--- src/rtl/uart_tx_fifo_pkg.sv ---
// Shared definitions for the UART transmit FIFO: drain FSM encodings and
// default sizing values.
package uart_tx_fifo_pkg;

    localparam int DEFAULT_DEPTH         = 16;
    localparam int DEFAULT_START_TIMEOUT = 15;

    // Wide enough for any START_TIMEOUT in 1..255.
    localparam int TIMER_W = 8;

    typedef enum logic [1:0] {
        ST_IDLE       = 2'd0,
        ST_ISSUE      = 2'd1,
        ST_WAIT_START = 2'd2,
        ST_WAIT_DONE  = 2'd3
    } drain_state_t;

endpackage

--- src/rtl/uart_tx_fifo_mem.sv ---
// Byte-wide synchronous FIFO storage with pointer and occupancy tracking.
// The read port is combinational so the consumer can capture the head
// byte on the same edge it pops it.
module sync_fifo_mem
    import uart_tx_fifo_pkg::*;
#(
    parameter  int DEPTH  = DEFAULT_DEPTH,
    localparam int ADDR_W = $clog2(DEPTH)
) (
    input  logic              clk,
    input  logic              rst_n,
    input  logic              push,
    input  logic [7:0]        din,
    input  logic              pop,
    output logic [7:0]        dout,
    output logic              full,
    output logic              empty,
    output logic [ADDR_W:0]   count
);

    localparam logic [ADDR_W:0] FULL_COUNT = DEPTH[ADDR_W:0];
    localparam logic [ADDR_W:0] ONE        = 1;
    localparam logic [ADDR_W-1:0] PTR_ONE  = 1;

    logic [7:0]        r_mem [DEPTH];
    logic [ADDR_W-1:0] r_wr_ptr;
    logic [ADDR_W-1:0] r_rd_ptr;
    logic [ADDR_W:0]   r_count;

    logic w_do_push;
    logic w_do_pop;

    // Flags come from the registered count, so a push while full is
    // rejected even if a pop frees an entry on the same edge.
    assign full      = (r_count == FULL_COUNT);
    assign empty     = (r_count == '0);
    assign count     = r_count;
    assign dout      = r_mem[r_rd_ptr];
    assign w_do_push = push && !full;
    assign w_do_pop  = pop && !empty;

    // Storage write; contents are don't-care after reset.
    always_ff @(posedge clk) begin
        if (w_do_push) begin
            r_mem[r_wr_ptr] <= din;
        end
    end

    // Pointers wrap naturally because DEPTH is a power of two.
    always_ff @(posedge clk) begin
        if (!rst_n) begin
            r_wr_ptr <= '0;
            r_rd_ptr <= '0;
            r_count  <= '0;
        end else begin
            if (w_do_push) begin
                r_wr_ptr <= r_wr_ptr + PTR_ONE;
            end
            if (w_do_pop) begin
                r_rd_ptr <= r_rd_ptr + PTR_ONE;
            end
            case ({w_do_push, w_do_pop})
                2'b10:   r_count <= r_count + ONE;
                2'b01:   r_count <= r_count - ONE;
                default: r_count <= r_count;
            endcase
        end
    end

endmodule

--- src/rtl/uart_tx_fifo.sv ---
// Byte FIFO plus drain controller feeding a UART transmitter. Producers
// push freely; the drain FSM pops one byte at a time, pulses transmit,
// and waits for the UART to start and finish before the next byte.
module uart_tx_fifo
    import uart_tx_fifo_pkg::*;
#(
    parameter  int DEPTH         = DEFAULT_DEPTH,
    parameter  int START_TIMEOUT = DEFAULT_START_TIMEOUT,
    localparam int ADDR_W        = $clog2(DEPTH)
) (
    input  logic              clk,
    input  logic              rst_n,
    input  logic              wr_en,
    input  logic [7:0]        wr_data,
    output logic              full,
    output logic              empty,
    output logic [ADDR_W:0]   count,
    output logic              busy,
    output logic              overflow,
    output logic              tx_timeout,
    output logic              transmit,
    output logic [7:0]        tx_byte,
    input  logic              is_transmitting
);

    localparam logic [TIMER_W-1:0] TIMEOUT_VAL = START_TIMEOUT[TIMER_W-1:0];
    localparam logic [TIMER_W-1:0] TIMER_ONE   = 1;

    drain_state_t       r_state;
    logic [TIMER_W-1:0] r_timer;
    logic [7:0]         r_tx_byte;
    logic               r_transmit;
    logic               r_tx_timeout;
    logic               r_overflow;

    logic               w_pop;
    logic [7:0]         w_dout;
    logic               w_full;
    logic               w_empty;
    logic [ADDR_W:0]    w_count;

    // Pop only from IDLE, so at most one byte is ever in flight.
    assign w_pop = (r_state == ST_IDLE) && !w_empty;

    sync_fifo_mem #(
        .DEPTH (DEPTH)
    ) u_mem (
        .clk   (clk),
        .rst_n (rst_n),
        .push  (wr_en),
        .din   (wr_data),
        .pop   (w_pop),
        .dout  (w_dout),
        .full  (w_full),
        .empty (w_empty),
        .count (w_count)
    );

    assign full       = w_full;
    assign empty      = w_empty;
    assign count      = w_count;
    assign busy       = !w_empty || (r_state != ST_IDLE);
    assign overflow   = r_overflow;
    assign tx_timeout = r_tx_timeout;
    assign transmit   = r_transmit;
    assign tx_byte    = r_tx_byte;

    // Flag a push attempted while full, one cycle after the attempt.
    always_ff @(posedge clk) begin
        if (!rst_n) begin
            r_overflow <= 1'b0;
        end else begin
            r_overflow <= wr_en && w_full;
        end
    end

    // Drain FSM with registered transmit/timeout pulses and byte latch.
    always_ff @(posedge clk) begin
        if (!rst_n) begin
            r_state      <= ST_IDLE;
            r_timer      <= '0;
            r_tx_byte    <= 8'h00;
            r_transmit   <= 1'b0;
            r_tx_timeout <= 1'b0;
        end else begin
            r_transmit   <= 1'b0;
            r_tx_timeout <= 1'b0;
            case (r_state)
                ST_IDLE: begin
                    if (!w_empty) begin
                        r_tx_byte <= w_dout;
                        r_state   <= ST_ISSUE;
                    end
                end
                ST_ISSUE: begin
                    r_transmit <= 1'b1;
                    r_timer    <= '0;
                    r_state    <= ST_WAIT_START;
                end
                ST_WAIT_START: begin
                    if (is_transmitting) begin
                        r_state <= ST_WAIT_DONE;
                    end else if (r_timer == TIMEOUT_VAL) begin
                        // UART never started: drop the byte and move on.
                        r_tx_timeout <= 1'b1;
                        r_state      <= ST_IDLE;
                    end else begin
                        r_timer <= r_timer + TIMER_ONE;
                    end
                end
                ST_WAIT_DONE: begin
                    if (!is_transmitting) begin
                        r_state <= ST_IDLE;
                    end
                end
                default: r_state <= ST_IDLE;
            endcase
        end
    end

endmodule

--- config.mk ---
export PLATFORM = asap7
export DESIGN_NAME = uart_tx_fifo
export DESIGN_NICKNAME = d
export VERILOG_FILES = /design/src/rtl/uart_tx_fifo_pkg.sv /design/src/rtl/uart_tx_fifo_mem.sv /design/src/rtl/uart_tx_fifo.sv
export SDC_FILE = /design/constraint.sdc
export NUM_CORES = 1
export LEC_CHECK = 0
export BUFFER_PORTS_ARGS = -buffer_cell BUFx2_ASAP7_75t_R
export CORE_MARGIN = 1.5
export CORE_UTILIZATION = 44
export CORNER = WC
export DETAILED_ROUTE_END_ITERATION = 10
export GPL_TIMING_DRIVEN = 0
export PLACE_DENSITY = 0.6
export SLEW_MARGIN = 20
export SYNTH_ARGS = -nofsm -noshare
export SYNTH_HDL_FRONTEND = slang
export SYNTH_SLANG_ARGS = --single-unit
--- constraint.sdc ---
# times in ps, capacitances in fF
create_clock -name clk -period 1020 [get_ports clk]
set_clock_uncertainty 20 [all_clocks]
set_input_delay 51 -clock clk [delete_from_list [all_inputs] [get_ports clk]]
set_output_delay 51 -clock clk [all_outputs]
set_load 10 [all_outputs]
==> flow_metrics.py, run 1 <==
metrics = {
    "clock_tree": {
        "cts_root_buffer": "BUFx4",
        "clkSlewWorstSetupHoldPaths_ps": 27,
        "cts-buffers-inserted": 17,
        "clock_latency_ps": 128,
        "clockBufferDepth": 2,
        "cts_tree": "done",
        "htree_levels": 4,
        "post_cts_resize_count": 0,
        "cts.sinks": 162,
    },
    "worst_setup_path": {
        "path_max_fanout": 10,
        "cp-end-kind": "flip-flop",
        "start_kind": "flip-flop",
        "cp_data_arrival_time_ps": 730,
        "worstSetupPathType": "flip-flop to flip-flop",
        "cp_data_required_time_ps": 1111,
    },
    "pwr": {
        "power.density_nw_per_um2": 4800,
        "vdd_ir_drop_max_uv": 2950,
        "leakage_nw": 1560,
    },
    "sta": {
        "fmax_mhz": 1560,
        "rsz0062_at_grt": "no",
        "drv_slew": 0,
        "final.min_clock_period_ps": 639,
        "hold_violations": 0,
        "fin_crit_sh_pct": 62.7,
        "maxSlewHeadroom_pct": 57.0,
        "setup_viol": 0,
        "worst_pin_slew_ps": 138,
        "setup_tns_ps": 0,
    },
    "placed_design": {
        "postPlaceCellArea_um2": 117,
        "gp_congestion": 0.601,
        "dp_hpwl_um": 1760,
        "port_buffers": 29,
    },
    "synthesis": {
        "ys_types": 32,
        "ys_ff_latch": 162,
        "synthFlopType": "DFFHQNx1",
        "syn-num-nets": 881,
        "synthTopCellsByArea": "DFFHQNx1, AO21x1, NOR2x1",
        "async_flop_share_pct": 0,
        "seq_area_frac_synth_pct": 42.4,
        "synth_top_cell_area_share_pct": 42.4,
        "avgSynthCellArea_um2": 0.128,
        "yosysWarningCount": 1,
        "synthCells": 867,
        "synth_top_area_cell": "DFFHQNx1",
        "synth_area_um2": 111,
    },
    "die": {
        "rows": 58,
        "dieArea_um2": 357,
        "dieHeight_um": 18.9,
        "fp.coreArea_um2": 249,
        "chipWidth_um": 18.9,
        "io_pins": 31,
        "start_util_pct": 44.8,
    },
    "layout": {
        "final_util_pct": 50.4,
        "drive_gt1_share_pct": 29.2,
        "n_antenna_cell": 0,
        "fin_area_um2": 125,
        "area_growth_pct": 12.6,
        "num-nets-final": 951,
        "n_fill_cell": 1293,
    },
    "global_routing": {
        "grt_pass1_vias": 6748,
        "grt_overflow": 0,
        "grt_max_degree": 17,
        "grtUsageTotal_pct": 8.58,
        "grt_pass1_wl_um": 3850,
    },
    "drt": {
        "first_pass_iters": 4,
        "route.detailed.drc": 0,
        "dr_total_vias": 7766,
        "wl_um": 2560,
        "vias_per_cell": 7.29,
        "postRouteAntennaNets": 0,
        "wl_per_cell_um": 2.41,
        "initialDrtViolationCount": 138,
    },
    "hold_path": {
        "hold_path_class": "primary input to flip-flop",
    },
    "status": {
        "run_status": "completed",
    },
    "run": {
        "maxCapViolCount": 0,
    },
}
## cells in the final DEF, fill, tap and decap left out, drive strengths merged, types with 10 or more instances in the layout
cell,count
INV,80
AND2,50
BUF,146
AO21,170
OR3,27
NAND2,38
AOI221,16
OA21,20
DFFHQN,162
AND3,15
OA211,36
AO22,10
NOR2,131
## report_power, final
part	leakage (nW)	internal [mW]	total, mW	switching [mW]
Clock	126	0.0872	0.153	0.0656
Combinational	928	0.102	0.227	0.124
Sequential	511	0.202	0.222	0.0193
Total	1560	0.392	0.602	0.209
## path summary, 6_finish.rpt
check,slack [ps],to,start,cells after the start
min,3,u_mem.count[3],rst_n,4
min reg2reg,79,r_timer[7],r_timer[7],2
max reg2reg,381,u_mem.count[3],u_mem.count[2],11
max,381,u_mem.count[3],u_mem.count[2],11
## timing repair
action,CTS,global route
endpoints found under the hold margin,55,0
hold buffers,22,0
setup buffers,0,0
## flip-flops by register name, summed over array words and instances, names as in the netlist
name and count:
u_mem.count 5, overflow 1, r_timer 8, u_mem.r_rd_ptr 4, u_mem.r_mem 128, transmit 1
tx_byte 8, tx_timeout 1, r_state 2, u_mem.r_wr_ptr 4
## per-layer routing
| metal | wire, um | track usage, % | up-vias |
|---|---|---|---|
| M7 | 0 | 0 | - |
| M6 | 0 | 0 | 0 |
| M5 | 47 | 1.81 | 0 |
| M4 | 210 | 1.68 | 41 |
| M3 | 1200 | 16.3 | 365 |
| M2 | 1110 | 22.1 | 4314 |
| M1 | - | - | 3046 |
## synthesized netlist by cell type, types with 2 or more instances
cell type  count
AOI21x1        4
FAx1           2
AND3x1        15
BUFx2         62
AND5x1         3
AO22x1        10
DFFHQNx1     162
OR3x1         27
AND5x2         5
BUFx3          5
NAND2x1       38
AND2x2        49
NOR2x1       131
OA211x2       36
AND4x1         8
OR4x1          3
OA21x2        20
XNOR2x2        5
AO32x1         3
OAI21x1        4
OR2x2          3
INVx1         73
AO21x1       170
AOI221x1      16
BUFx6f         6
## metrics by stage
step | instances | total power [mW] | setup slack (ps) | hold WS, ps
floorplan | 867 | 0.414 | 322 | 33.9
global placement | 1012 | 0.451 | 378 | 63.8
detailed placement | 1012 | 0.451 | 374 | 64.3
CTS | 1066 | 0.602 | 379 | 1.66
global route | 1066 | 0.619 | 346 | 1.66
finish | 1066 | 0.602 | 381 | 2.51
## area by class of cell
| cell class | count | area [um2] | share of cell area, % |
|---|---|---|---|
| multi-input combinational | 558 | 55.0 | 43.9 |
| clock inverter | 10 | 2.00 | 1.59 |
| inverter | 74 | 3.25 | 2.59 |
| clock buffer | 22 | 4.96 | 3.95 |
| buffer | 73 | 5.83 | 4.65 |
| tap | 116 | 3.38 | 2.70 |
| sequential | 162 | 47.2 | 37.7 |
| timing repair buffer | 51 | 3.72 | 2.97 |
## cell families after synthesis
group,count (synthesis),share of synthesized area [%]
buffers and inverters,147,8.16
AO/OA/AOI/OAI,265,24.5
flip-flops,162,42.4
adder cells (fa/ha/maj),2,0.367
XOR/XNOR,5,0.720
AND/OR/NAND/NOR,286,23.8
## critical path, stage by stage (launching register included)
cell and delay, ps:
DFFHQNx1 103, AND5x1 84, NOR2x1 51, BUFx2 63, AND2x2 51, FAx1 44
INVx1 36, FAx1 46, INVx1 22, OR3x1 51, NAND2x1 23, AO21x1 28
Note: power is estimated with default switching activity, not from simulation.
==> run 2, diff against run 1 <==
ABC_AREA = 1   (was default)
PLACE_DENSITY = 0.62   (was 0.6)
clock period = 530 ps   (was 1020 ps; I/O delays follow)
==> flow_metrics.py, run 2 <==
metrics = {
    "worst_setup_path": {
        "cp_data_required_time_ps": 608,
        "r2r_end": "u_mem.count[3]",
        "reg2regPathDepth": 12,
        "cp_data_arrival_time_ps": 599,
        "worstSetupPathType": "flip-flop to flip-flop",
        "start_kind": "flip-flop",
        "reg2reg_setup_slack_ps": 9,
        "reg2reg_from": "u_mem.count[0]",
        "cp-end-kind": "flip-flop",
        "path_max_fanout": 4,
        "critPathLaunch": "u_mem.count[0]",
        "critical_path.endpoint": "u_mem.count[3]",
    },
    "sta": {
        "hold_ws_ps": 5.09,
        "rsz0062_at_grt": "yes",
        "maxSlewHeadroom_pct": 50.9,
        "final.min_clock_period_ps": 521,
        "setup_viol": 0,
        "fin_crit_sh_pct": 98.4,
        "drv_slew": 0,
        "fmax_mhz": 1920,
        "setup_tns_ps": 0,
        "worst_slack_ps": 8.68,
        "hold_violations": 0,
        "worst_pin_slew_ps": 157,
    },
    "layout": {
        "final_cells": 1170,
        "n_antenna_cell": 0,
        "final_cell_mix": "DFFHQNx1, AO21x1, NOR2x1",
        "area_growth_pct": 12.9,
        "drive_gt1_share_pct": 21.7,
        "largest_reg_flops": 128,
        "multi_input_area_um2": 60.9,
        "seq_area_um2": 47.2,
        "largest_register": "u_mem.r_mem",
        "num-nets-final": 1054,
        "n_fill_cell": 1397,
        "final_common_cell": "DFFHQNx1",
    },
    "clock_tree": {
        "cts_root_buffer": "BUFx4",
        "cts.sinks": 162,
        "cts_tree": "done",
        "cts-buffers-inserted": 17,
        "htree_levels": 4,
        "clkSlewWorstSetupHoldPaths_ps": 26,
        "clockBufferDepth": 2,
        "clock_latency_ps": 126,
    },
    "global_routing": {
        "m2_usage_pct": 21.0,
        "grt_pass1_wl_um": 4040,
        "m4_usage_pct": 1.78,
        "grtUsageTotal_pct": 8.42,
        "grt_max_degree": 17,
        "grt_overflow": 0,
        "grt_pass1_vias": 7295,
        "grtUsagem3_pct": 16.7,
        "grt_busiest_layer": "M2",
    },
    "drt": {
        "route.detailed.drc": 0,
        "initialDrtViolationCount": 154,
        "dr_wl_m3_um": 1280,
        "wl_per_cell_um": 2.25,
        "first_pass_iters": 3,
        "postRouteAntennaNets": 0,
        "wl_m4_um": 169,
        "wl_m2_um": 1150,
        "vias_per_cell": 6.97,
        "dr_total_vias": 8160,
        "wl_um": 2630,
    },
    "synthesis": {
        "synth_top_cells_by_count": "DFFHQNx1, AO21x1, NOR2x1",
        "async_flop_share_pct": 0,
        "yosysWarningCount": 1,
        "synthTopCellsByArea": "DFFHQNx1, AO21x1, NOR2x1",
        "syn-num-nets": 951,
        "synth_area_um2": 119,
        "synthCells": 937,
        "avgSynthCellArea_um2": 0.127,
        "synth_top_area_cell": "DFFHQNx1",
        "seq_area_frac_synth_pct": 39.8,
        "ys_ff_latch": 162,
        "synthFlopType": "DFFHQNx1",
        "synth_most_common_cell": "DFFHQNx1",
        "ys_types": 28,
        "synth_top_cell_area_share_pct": 39.8,
    },
    "die": {
        "dieHeight_um": 19.4,
        "io_pins": 31,
        "fp.coreArea_um2": 265,
        "dieArea_um2": 377,
        "start_util_pct": 44.8,
        "chipWidth_um": 19.4,
        "rows": 60,
    },
    "pwr": {
        "power.density_nw_per_um2": 9410,
        "power_mw": 1.26,
        "leakage_nw": 1630,
        "vdd_ir_drop_max_uv": 6150,
    },
    "placed_design": {
        "placedCellCount": 1087,
        "dp_slack_ps": -70.2,
        "gp_congestion": 0.557,
        "port_buffers": 30,
        "dp_hpwl_um": 1890,
    },
    "status": {
        "run_status": "completed",
    },
    "hold_path": {
        "hold_path_class": "primary input to flip-flop",
    },
    "run": {
        "maxCapViolCount": 0,
    },
}
run 2: through the flow:
| step | util (%) | cell area, um2 |
|---|---|---|
| 2_1_floorplan | - | 119 |
| 3_3_place_gp | 47.0 | 124 |
| 3_5_place_dp | 47.0 | 124 |
| 4_1_cts | 50.4 | 134 |
| 5_1_grt | 50.5 | 134 |
| 6_report | 50.5 | 134 |
run 2: where the power goes:
| group | total, mW | switching (mW) | internal (mW) |
|---|---|---|---|
| Sequential | 0.434 | 0.0430 | 0.390 |
| Clock | 0.269 | 0.107 | 0.161 |
| Combinational | 0.558 | 0.337 | 0.220 |
run 2: layout make-up:
| type | count | share of cell area (%) |
|---|---|---|
| Buffer | 61 | 4.24 |
| Clock inverter | 6 | 0.348 |
| Clock buffer | 23 | 3.75 |
| Tap cell | 120 | 2.61 |
| Timing Repair Buffer | 84 | 4.57 |
| Inverter | 114 | 3.77 |
| Multi-Input combinational cell | 600 | 45.4 |
| Sequential cell | 162 | 35.3 |
run 2: worst min-delay path by stage:
stage | startpoint | end | slack, ps | cells past startpoint
2_1_floorplan | wr_en | overflow | 10 | 1
3_3_place_gp | wr_en | overflow | 40 | 2
3_5_place_dp | wr_en | overflow | 41 | 2
4_1_cts | wr_data[3] | u_mem.r_mem[15][3] | 1 | 6
5_1_grt | wr_data[3] | u_mem.r_mem[15][3] | 3 | 6
6_report | wr_data[1] | u_mem.r_mem[7][1] | 5 | 5
run 2: worst max-delay path, stage by stage, from the launching register on:
cell	delay [ps]
DFFHQNx1	85
NAND2x1	36
NOR2x2	29
AOI21x1	29
BUFx6f	33
NOR2x2	15
FAx1	42
INVx1	36
FAx1	41
XOR2x2	47
AND3x1	40
NOR2x1	20
AOI21x1	18
run 2: cell families (layout without fill, tap and decap cells):
family	after synthesis	count (layout)	share of synthesized area [%]
fa+ha+maj	2	2	0.344
xor+xnor	3	3	0.405
buf+inv	175	288	9.01
compound gates	344	344	30.6
simple gates	251	251	19.9
flops	162	162	39.8
run 2: metal layers:
layer | up-vias | share of wire (%)
M4 | 35 | 6.4
M6 | 0 | 0
M7 | - | 0
M1 | 3250 | -
M3 | 328 | 49
M5 | 0 | 1.3
M2 | 4547 | 44
run 2: timing repair:
item / 4_1_cts / 5_1_grt
gates resized for setup: 0 / 1
pin swaps: 4 / 3
setup buffers: 8 / 3
endpoints found under the hold margin: 150 / 1
endpoints found under the setup margin: 3 / 16
hold buffers: 42 / 1
==> run 3, diff against run 2 <==
SYNTH_HIERARCHICAL = 1   (was default)
SYNTH_MINIMUM_KEEP_SIZE = 0   (was default)
==> flow_metrics.py, run 3 <==
metrics = {
    "sta": {
        "fin_crit_sh_pct": 109,
        "drv_slew": 0,
        "hold_violations": 0,
        "worst_pin_slew_ps": 250,
        "final.min_clock_period_ps": 580,
        "worst_slack_ps": -50.1,
        "hold_ws_ps": 4.69,
        "setup_viol": 6,
        "fmax_mhz": 1720,
        "maxSlewHeadroom_pct": 21.9,
        "rsz0062_at_grt": "yes",
    },
    "synthesis": {
        "ys_ff_latch": 166,
        "synthTopCellsByArea": "DFFHQNx1, OAI21x1, AO21x1",
        "ys_types": 33,
        "synth_top_area_cell": "DFFHQNx1",
        "synth_top_cell_area_share_pct": 38.9,
        "syn-num-nets": 1016,
        "seq_area_frac_synth_pct": 38.9,
        "avgSynthCellArea_um2": 0.124,
        "yosysWarningCount": 33,
        "synth_area_um2": 124,
        "async_flop_share_pct": 0,
        "synthCells": 1002,
        "synth_top_cells_by_count": "AO21x1, OAI21x1, DFFHQNx1",
        "synthFlopType": "DFFHQNx1",
        "synth_most_common_cell": "AO21x1",
    },
    "drt": {
        "dr_wl_m3_um": 1510,
        "dr_total_vias": 9018,
        "wl_m4_um": 285,
        "postRouteAntennaNets": 0,
        "first_pass_iters": 4,
        "vias_per_cell": 7.21,
        "wl_per_cell_um": 2.43,
        "route.detailed.drc": 0,
        "wl_um": 3040,
        "initialDrtViolationCount": 165,
        "wl_m2_um": 1170,
    },
    "status": {
        "violations": "setup timing",
        "run_status": "finished, violations left",
    },
    "placed_design": {
        "placedCellCount": 1146,
        "postPlaceCellArea_um2": 130,
        "dp_slack_ps": -237,
        "gp_congestion": 0.605,
        "port_buffers": 22,
        "dp_hpwl_um": 2130,
    },
    "pwr": {
        "power.density_nw_per_um2": 8800,
        "leakage_nw": 1900,
        "vdd_ir_drop_max_uv": 3710,
        "power_mw": 1.26,
    },
    "worst_setup_path": {
        "r2r_end": "u_mem/count[3]",
        "reg2reg_from": "u_mem/count[3]",
        "path_cells": "AND2x4 > NAND2x2 > NOR2x2 > INVx2 > AND3x1 > BUFx6f > OAI21x1 > NOR2x2 > FAx1 > INVx1 > FAx1 > XOR2x2 > INVx2 > NAND2x1 > OA21x2 > NOR2x1",
        "start_kind": "flip-flop",
        "critPathMaxStageDelay_ps": 100,
        "cp-end-kind": "flip-flop",
        "reg2reg_setup_slack_ps": -50,
        "worstSetupPathType": "flip-flop to flip-flop",
        "path_max_fanout": 2,
        "critical_path.endpoint": "u_mem/count[3]",
        "cp_data_required_time_ps": 636,
        "slowest_stage": "DFFHQNx2",
        "reg2regPathDepth": 16,
        "crit_buf_inv": 4,
        "worst_path_dominant_cell_family": "simple AND/OR/NAND/NOR gates",
        "cp_data_arrival_time_ps": 686,
        "path_depth": 16,
        "critPathLaunch": "u_mem/count[3]",
    },
    "layout": {
        "final_common_cell": "AO21x1",
        "area_growth_pct": 15.3,
        "n_fill_cell": 1513,
        "final_cells": 1251,
        "num-nets-final": 1131,
        "fin_area_um2": 143,
        "largest_register": "u_mem/r_mem",
        "final_cell_mix": "AO21x1, OAI21x1, DFFHQNx1",
        "n_antenna_cell": 0,
        "drive_gt1_share_pct": 27.0,
        "largest_reg_flops": 128,
    },
    "die": {
        "dieHeight_um": 19.8,
        "fp.coreArea_um2": 277,
        "start_util_pct": 45.0,
        "rows": 61,
        "dieArea_um2": 392,
        "chipWidth_um": 19.8,
        "io_pins": 31,
    },
    "global_routing": {
        "grtUsageTotal_pct": 9.44,
        "grt_pass1_vias": 8136,
        "grt_pass1_wl_um": 4510,
        "grt_overflow": 0,
        "grt_max_degree": 17,
    },
    "clock_tree": {
        "clock_latency_ps": 129,
        "cts_root_buffer": "BUFx4",
        "htree_levels": 4,
        "cts_tree": "done",
        "cts.sinks": 166,
        "clockBufferDepth": 2,
        "clkSlewWorstSetupHoldPaths_ps": 26,
        "cts-buffers-inserted": 17,
    },
    "hold_path": {
        "hold_path_class": "primary input to flip-flop",
    },
    "run": {
        "maxCapViolCount": 0,
    },
}
-- run 3: cell families after synthesis --
logic type	Yosys count	synth area share, %
flip-flops	166	38.9
XOR/XNOR	4	0.516
AND/OR/NAND/NOR	198	15.1
buffers and inverters	217	10.5
adder cells (fa/ha/maj)	2	0.328
AO/OA/AOI/OAI	415	34.7
-- run 3: worst min path at each step --
stage | from | endpoint | cells after the start
after floorplan | wr_en | overflow | 1
after global placement | wr_en | overflow | 2
after detailed placement | wr_en | overflow | 2
after CTS | rst_n | u_mem/r_wr_ptr[2] | 5
after global routing | rst_n | u_mem/r_wr_ptr[2] | 5
final | rst_n | u_mem/r_wr_ptr[2] | 5
-- run 3: layout make-up --
class,instances,area (um2),share of cell area (%)
Clock inverter,7,1.60,1.12
Tap cell,122,3.56,2.48
Multi-Input combinational cell,620,63.2,44.1
Timing Repair Buffer,99,7.90,5.51
Clock buffer,24,5.18,3.61
Buffer,74,7.22,5.03
Sequential cell,166,48.4,33.8
Inverter,139,6.24,4.35
-- run 3: per-stage QoR --
| stage | setup TNS, ps | util (%) |
|---|---|---|
| final | -136 | 51.8 |
| after global routing | -288 | 51.8 |
| after CTS | -182 | 51.4 |
| after detailed placement | -3489 | 46.9 |
| after global placement | -3293 | 46.9 |
| after floorplan | -837 | - |
-- run 3: layer usage --
layer | vias to the layer above | part of all wire (%) | track usage, %
M3 | 463 | 50 | 19.3
M2 | 4979 | 39 | 21.9
M4 | 56 | 9.4 | 2.60
M7 | - | 0 | 0
M6 | 0 | 0 | 0
M5 | 2 | 2.5 | 2.09
M1 | 3518 | - | -
-- run 3: power breakdown --
part / internal (mW) / leakage (nW) / switching [mW]
combinational: 0.238 / 1300 / 0.306
sequential: 0.392 / 477 / 0.0352
clock: 0.168 / 121 / 0.119
total: 0.799 / 1900 / 0.460
-- run 3: worst min-delay path: stages --
cell     delay, ps
BUFx2           23
BUFx2           44
INVx1           37
AOI21x1         18
OA21x2          25
-- run 3: timing repair --
| action | CTS | global route |
|---|---|---|
| pin swaps | 6 | 7 |
| hold buffers | 38 | 0 |
| endpoints found under the hold margin | 83 | 0 |
| resized for setup | 18 | 28 |
| cloned | 0 | 1 |
| setup endpoints to repair | 152 | 93 |
| setup buffers | 29 | 10 |
